**config.mk**
```make
export PLATFORM = asap7
export DESIGN_NAME = cmd_response_tx
export DESIGN_NICKNAME = d
export VERILOG_FILES = /design/src/rtl/cmd_types_pkg.sv /design/src/rtl/cmd_response_tx_p2s.sv /design/src/rtl/cmd_response_tx.sv
export SDC_FILE = /design/constraint.sdc
export NUM_CORES = 1
export LEC_CHECK = 0
export ABC_AREA = 0
export BUFFER_PORTS_ARGS = -buffer_cell BUFx2_ASAP7_75t_R
export CAP_MARGIN = 40
export CORE_MARGIN = 1
export CORE_UTILIZATION = 57
export CORNER = WC
export CTS_BUF_LIST = BUFx4_ASAP7_75t_R
export DETAILED_ROUTE_END_ITERATION = 7
export PLACE_DENSITY = 0.8
export RECOVER_POWER = 25
export SLEW_MARGIN = 40
export SYNTH_ARGS = -nofsm -noshare
export SYNTH_HDL_FRONTEND = slang
export SYNTH_SLANG_ARGS = --single-unit
export TNS_END_PERCENT = 1
```
**constraint.sdc**
```tcl
# times in ps, capacitances in fF
create_clock -name clk -period 430 [get_ports clk]
set_input_delay 86 -clock clk [delete_from_list [all_inputs] [get_ports clk]]
set_output_delay 86 -clock clk [all_outputs]
set_load 1 [all_outputs]
```
**src/rtl/cmd_types_pkg.sv**
```systemverilog
// Shared types and constants for the host command link.
// Response records, status codes and the transmit FSM encoding live here so
// the core and the link blocks agree on the field layout.
package cmd_types_pkg;

    typedef logic [7:0] byte_t;

    // Width of the payload field carried in every response record.
    localparam int CMD_MAX_PAYLOAD = 4;

    // Status codes echoed back to the host.
    localparam byte_t RESP_OK      = 8'h00;
    localparam byte_t RESP_BAD_CMD = 8'h01;
    localparam byte_t RESP_BUSY    = 8'h02;

    // Response record; code is the most significant field.
    typedef struct packed {
        byte_t                          code;
        byte_t                          status;
        byte_t                          payload_len;
        logic [CMD_MAX_PAYLOAD*8-1:0]   payload;
    } cmd_response_t;

    // Transmit framing states, one per frame field plus idle.
    typedef enum logic [2:0] {
        ST_IDLE,
        ST_CODE,
        ST_STATUS,
        ST_LEN,
        ST_PAYLOAD,
        ST_CHK
    } tx_state_t;

    // Clamp a requested payload length to what a frame can carry.
    function automatic byte_t clamp_len(input byte_t len, input int max_len);
        if (int'(len) > max_len) begin
            return byte_t'(max_len);
        end
        return len;
    endfunction

endpackage

```
**src/rtl/cmd_response_tx_p2s.sv**
```systemverilog
// ParallelToSerialStream: loads a byte vector (most significant byte first)
// together with the number of bytes to send, then presents one byte at a
// time under a valid/ready handshake. Counterpart of the serial-to-parallel
// stream block on the receive side.
module ParallelToSerialStream #(
    parameter int NUM_BYTES = 7,
    parameter int CNT_W     = $clog2(NUM_BYTES + 1)
) (
    input  logic                   clk,
    input  logic                   rst,
    input  logic                   i_load,
    input  logic [NUM_BYTES*8-1:0] i_load_vec,
    input  logic [CNT_W-1:0]       i_load_count,
    input  logic                   i_ready,
    output logic                   o_valid,
    output logic [7:0]             o_data
);

    logic [NUM_BYTES*8-1:0] r_shift;
    logic [NUM_BYTES*8-1:0] w_shifted;
    logic [CNT_W-1:0]       r_count;

    // Each byte lane takes the lane below it; zeros enter at the bottom so
    // the register drains to all-zero once the vector has been sent.
    genvar gi;
    generate
        for (gi = 0; gi < NUM_BYTES; gi++) begin : g_lane
            if (gi == 0) begin : g_bottom
                assign w_shifted[7:0] = 8'h00;
            end else begin : g_upper
                assign w_shifted[gi*8 +: 8] = r_shift[(gi-1)*8 +: 8];
            end
        end
    endgenerate

    // Load a new vector, or advance one byte on every accepted handshake.
    always_ff @(posedge clk) begin
        if (rst) begin
            r_shift <= '0;
            r_count <= '0;
        end else if (i_load) begin
            r_shift <= i_load_vec;
            r_count <= i_load_count;
        end else if (o_valid && i_ready) begin
            r_shift <= w_shifted;
            r_count <= r_count - CNT_W'(1);
        end
    end

    assign o_valid = (r_count != '0);
    assign o_data  = r_shift[NUM_BYTES*8-1 -: 8];

endmodule

```
**src/rtl/cmd_response_tx.sv**
```systemverilog
// Transmit side of the host command link. Queues response records from the
// core and serializes each as code, status, N, N payload bytes, XOR checksum
// on a byte-wide valid/ready stream. Frames follow each other with no idle
// cycle when the queue already holds the next record.
module cmd_response_tx
    import cmd_types_pkg::*;
#(
    parameter int FIFO_DEPTH  = 4,
    // Must not exceed CMD_MAX_PAYLOAD, the width of the record payload field.
    parameter int MAX_PAYLOAD = CMD_MAX_PAYLOAD
) (
    input  logic          clk,
    input  logic          rst,
    input  logic          resp_in_valid,
    output logic          resp_in_ready,
    input  cmd_response_t resp_in_data,
    output logic          cmd_out_valid,
    input  logic          cmd_out_ready,
    output byte_t         cmd_out_data,
    output logic          busy
);

    localparam int PTR_W     = $clog2(FIFO_DEPTH);
    localparam int CNT_W     = $clog2(FIFO_DEPTH + 1);
    localparam int PAY_W     = CMD_MAX_PAYLOAD * 8;
    localparam int NUM_BYTES = 3 + CMD_MAX_PAYLOAD;
    localparam int P2S_CNT_W = $clog2(NUM_BYTES + 1);

    // ------------------------------------------------------------------
    // Request queue
    // ------------------------------------------------------------------
    cmd_response_t    r_mem [FIFO_DEPTH];
    logic [PTR_W-1:0] r_wr_ptr;
    logic [PTR_W-1:0] r_rd_ptr;
    logic [CNT_W-1:0] r_count;
    logic             w_full;
    logic             w_empty;
    logic             w_push;
    logic             w_pop;
    cmd_response_t    w_head;

    assign w_full        = (r_count == CNT_W'(FIFO_DEPTH));
    assign w_empty       = (r_count == '0);
    assign resp_in_ready = !w_full;
    assign w_push        = resp_in_valid && !w_full;
    // The head is read combinationally so a pop can latch it in the same
    // cycle, which is what keeps back-to-back frames gap-free.
    assign w_head        = r_mem[r_rd_ptr];

    // Queue storage; contents need no reset because occupancy gates reads.
    always_ff @(posedge clk) begin
        if (w_push) begin
            r_mem[r_wr_ptr] <= resp_in_data;
        end
    end

    // Pointers wrap naturally (depth is a power of two); push+pop holds count.
    always_ff @(posedge clk) begin
        if (rst) begin
            r_wr_ptr <= '0;
            r_rd_ptr <= '0;
            r_count  <= '0;
        end else begin
            if (w_push) begin
                r_wr_ptr <= r_wr_ptr + PTR_W'(1);
            end
            if (w_pop) begin
                r_rd_ptr <= r_rd_ptr + PTR_W'(1);
            end
            case ({w_push, w_pop})
                2'b10:   r_count <= r_count + CNT_W'(1);
                2'b01:   r_count <= r_count - CNT_W'(1);
                default: r_count <= r_count;
            endcase
        end
    end

    // ------------------------------------------------------------------
    // Frame assembly from the queue head
    // ------------------------------------------------------------------
    byte_t                  w_head_n;
    logic [PAY_W-1:0]       w_payload_aligned;
    logic [NUM_BYTES*8-1:0] w_load_vec;
    logic [P2S_CNT_W-1:0]   w_load_count;

    assign w_head_n = clamp_len(w_head.payload_len, MAX_PAYLOAD);
    // Move the low N payload bytes to the top of the field so they leave
    // most significant first, right after the length byte.
    assign w_payload_aligned = w_head.payload << (8 * (CMD_MAX_PAYLOAD - int'(w_head_n)));
    assign w_load_vec   = {w_head.code, w_head.status, w_head_n, w_payload_aligned};
    assign w_load_count = P2S_CNT_W'(3) + P2S_CNT_W'(w_head_n);

    logic  w_p2s_valid;
    byte_t w_p2s_data;

    ParallelToSerialStream #(
        .NUM_BYTES (NUM_BYTES),
        .CNT_W     (P2S_CNT_W)
    ) u_p2s (
        .clk          (clk),
        .rst          (rst),
        .i_load       (w_pop),
        .i_load_vec   (w_load_vec),
        .i_load_count (w_load_count),
        .i_ready      (cmd_out_ready),
        .o_valid      (w_p2s_valid),
        .o_data       (w_p2s_data)
    );

    // ------------------------------------------------------------------
    // Framing FSM and checksum
    // ------------------------------------------------------------------
    tx_state_t r_state;
    tx_state_t w_state_next;
    byte_t     r_pay_left;
    byte_t     r_chk;
    logic      w_hs;

    // Header and payload bytes come from the shifter; the checksum byte is
    // substituted in the CHK state. Both sources are registered, so the
    // presented byte holds for as long as the transport stalls.
    assign cmd_out_valid = (r_state == ST_CHK) || w_p2s_valid;
    assign cmd_out_data  = (r_state == ST_CHK) ? r_chk : w_p2s_data;
    assign w_hs          = cmd_out_valid && cmd_out_ready;
    assign busy          = (r_state != ST_IDLE) || !w_empty;

    // State register.
    always_ff @(posedge clk) begin
        if (rst) begin
            r_state <= ST_IDLE;
        end else begin
            r_state <= w_state_next;
        end
    end

    // Next-state logic; also decides when the queue head is popped.
    always_comb begin
        w_state_next = r_state;
        w_pop        = 1'b0;
        case (r_state)
            ST_IDLE: begin
                if (!w_empty) begin
                    w_pop        = 1'b1;
                    w_state_next = ST_CODE;
                end
            end
            ST_CODE: begin
                if (w_hs) begin
                    w_state_next = ST_STATUS;
                end
            end
            ST_STATUS: begin
                if (w_hs) begin
                    w_state_next = ST_LEN;
                end
            end
            ST_LEN: begin
                if (w_hs) begin
                    w_state_next = (r_pay_left != 8'd0) ? ST_PAYLOAD : ST_CHK;
                end
            end
            ST_PAYLOAD: begin
                if (w_hs && (r_pay_left == 8'd1)) begin
                    w_state_next = ST_CHK;
                end
            end
            ST_CHK: begin
                if (w_hs) begin
                    if (!w_empty) begin
                        w_pop        = 1'b1;
                        w_state_next = ST_CODE;
                    end else begin
                        w_state_next = ST_IDLE;
                    end
                end
            end
            default: begin
                w_state_next = ST_IDLE;
            end
        endcase
    end

    // Payload byte counter and running XOR; both restart when a record is
    // latched, which takes priority over the CHK handshake in that cycle.
    always_ff @(posedge clk) begin
        if (rst) begin
            r_pay_left <= 8'd0;
            r_chk      <= 8'd0;
        end else if (w_pop) begin
            r_pay_left <= w_head_n;
            r_chk      <= 8'd0;
        end else if (w_hs) begin
            r_chk <= r_chk ^ cmd_out_data;
            if (r_state == ST_PAYLOAD) begin
                r_pay_left <= r_pay_left - 8'd1;
            end
        end
    end

endmodule

```
==> reports/qor.txt <==
Total GRT Usage -> 0.113
Power Dens Cells -> 13,000 mW/mm2
Root Buffer -> BUFx4
Crit. End Element -> primary output
DP Wirelength -> 2.99 mm
Fmax -> 2000 MHz
Failing checks -> negative setup slack
Worst path depth -> 5
Number of synthesized register bits -> 311
Commonest non-fill, non-tap cell in the layout -> DFFHQNx1
Core ar. -> 380 um2
Post-route cell area -> 260 um2
Initial DRC Count -> 346
HP Start -> resp_in_data[42]
Hold endpoint -> r_mem[1][42]
Status -> finished with violations
DR pass1 iterations -> 6
Commonest cells after routing, fill and taps aside -> DFFHQNx1 (309), BUFx2 (293), AO21x1 (252)
Cell family with most CP delay -> flip-flops
DIE AREA -> 467 um2
Initial core utilization -> 0.577
Die width -> 21.6 um
Crit-path max FO -> 10
Final RePlAce weighted congestion -> 0.589
CTS max path bufs -> 3
Dominant cell type by area after synthesis -> DFFHQNx1
I/O Buffers -> 70
Top cell type's share of synthesized area -> 0.414
Leakage -> 3200 nW
Later-pin clock latency in the skew report -> 150 ps
Htree depth -> 2
Worst R2R End -> u_p2s.r_shift[30]
DRC -> 0
CP startpoint kind -> flip-flop
Share of layout cells above drive strength 1 -> 0.401
Mean post-synth cell area -> 0.130 um2
CP arrival -> 414 ps
WL per Instance -> 1.98 um
Crit Path Category -> reg -> out
Distinct cell type count of the synthesized netlist -> 38
Period utilization -> 1.16
Mapped cell area -> 219 um2
Clock sink count -> 311
CTS buffer count -> 53
Via Count -> 15,600
Final setup skew -> 12.6 ps
Worst EP required -> 344 ps
Final Hold Viols -> 0
Syn. warnings -> 1
# rows -> 72
Worst slew margin -> 0.517
WHS Path Cells -> 4
Worst hold path type -> in -> reg
Fin nets -> 2,052
Max-cap violations -> 0
Routed vias/inst -> 7.18
Largest net degree at the start of global routing -> 68
Die Y -> 21.6 um
Synth Instances -> 1,681
CTS tree -> done
CP max-delay cell -> DFFHQNx1
Final Critical Period -> 500 ps
Buffers & Inverters on Critical Path -> 2
Post-route ant nets -> 0
Antenna Cells -> 0
Vias in the first global route -> 14,700
CP Cell Sequence -> NOR2x1 > BUFx6f > NAND2x2 > AOI21x1 > BUFx2
CP max stage delay -> 87 ps
Max VDD drop -> 4140 uV
Worst Max-Slew Pin Slew -> 155 ps
Worst-path clk slew -> 29 ps
Max-slew violations -> 0
I/O pin count -> 71
Setup ws final -> -70.1 ps
RSZ-0062 raised after global routing -> yes
WHS -> 25.3 ps
Reg2Reg Depth -> 7
Critical path startpoint -> r_state[0]
Placed cell area -> 235 um2
First-pass GRT wire length -> 6.98 mm
Dominant cells by area after synthesis -> DFFHQNx1 (41%), AO21x1 (10%), NOR2x1 (10%)
Area Overhead vs Synth -> 18.3%
Post-Route WL -> 4.32 mm
Total power -> 3.37 mW
Syn Nets -> 1,741
Final setup vio count -> 219
FF-to-FF setup slack -> -59 ps
Remaining Overflow, GRT -> 0
Register area share after synthesis -> 0.414
-- layer usage --
| layer | vias up | routed length [um] | GRT usage | share of wire |
|---|---|---|---|---|
| M1 | 6320 | - | - | - |
| M2 | 8399 | 1670 | 0.267 | 0.39 |
| M3 | 794 | 2150 | 0.235 | 0.50 |
| M4 | 118 | 392 | 0.0222 | 0.091 |
| M5 | 0 | 114 | 0.0273 | 0.026 |
| M6 | 0 | 0 | 0 | 0 |
| M7 | - | 0 | 0 | 0 |
-- cells by family after synthesis --
group	synth area share
flops	0.414
compound gates	0.289
buf+inv	0.0723
simple gates	0.212
xor+xnor	0.0132
-- cell usage after synthesis, drive strengths merged --
master and n:
NOR2 253, OR3 5, AND5 3, XNOR2 17
DFFHQN 311, AO21 254, AND2 54, XOR2 1
AO221 3, OA21 49, OA211 133, AOI221 10
AO33 1, OR5 3, NAND2 140, OAI21 14
OR2 20, AO31 9, AND4 5, OR4 13
AOI211 21, INV 130, AOI21 48, OAI22 7
BUF 130, NOR3 1, NAND3 1, AND3 26
AO211 7, OA31 9, AO32 3
-- metrics by stage --
stage	setup TNS, ps	cells	utilization	worst slack [ps]
floorplan	-4178	1681	-	-26.4
global placement	-1350	1949	0.620	-42.0
detailed placement	-1818	1949	0.620	-49.9
CTS	-2773	2172	0.677	-74.8
global route	-7939	2177	0.683	-96.9
finish	-4384	2177	0.683	-70.1
-- layout make-up --
class / instances / area (um2)
Timing Repair Buffer: 386 / 34.8
Tap cell: 144 / 4.20
Sequential cell: 311 / 90.7
Inverter: 130 / 5.76
Multi-Input combinational cell: 1110 / 115
Clock buffer: 82 / 8.37
Fill cell: 1852 / 120
Clock inverter: 14 / 0.816
-- power by group --
group	switching, mW	internal (mW)
Sequential	0.196	1.15
Clock	0.243	0.270
Combinational	0.684	0.818
Total	1.12	2.24
-- flip-flops by register name, indices dropped and copies added, names as in the netlist, named ones only --
signal         flops
r_chk              8
r_count            3
r_mem            224
r_pay_left         8
r_rd_ptr           2
r_state            3
r_wr_ptr           2
u_p2s.r_count      3
u_p2s.r_shift     56
-- worst register-to-register path, stage by stage (launching register included) --
cell and delay [ps]:
DFFHQNx3 130, BUFx6f 47, AND2x4 32, AO211x2 40, AO211x2 39, AO21x2 71
OA211x2 83, OA31x2 38
-- what timing repair did --
action                     in CTS  in global routing
setup endpoints to repair     257                282
resized for setup              84                 46
pin swaps                      23                 23
setup buffers                   5                  0
hold buffers                  122                  5
hold endpoints to repair      224                 16
-- how the worst max path moves through the flow --
stage / slack [ps] / to
floorplan: -26 / u_p2s.r_shift[10]
global placement: -42 / u_p2s.r_shift[24]
detailed placement: -50 / u_p2s.r_shift[30]
CTS: -75 / cmd_out_data[7]
global route: -97 / cmd_out_data[4]
finish: -70 / cmd_out_data[7]
No activity file was read; power rests on OpenSTA's default activity.
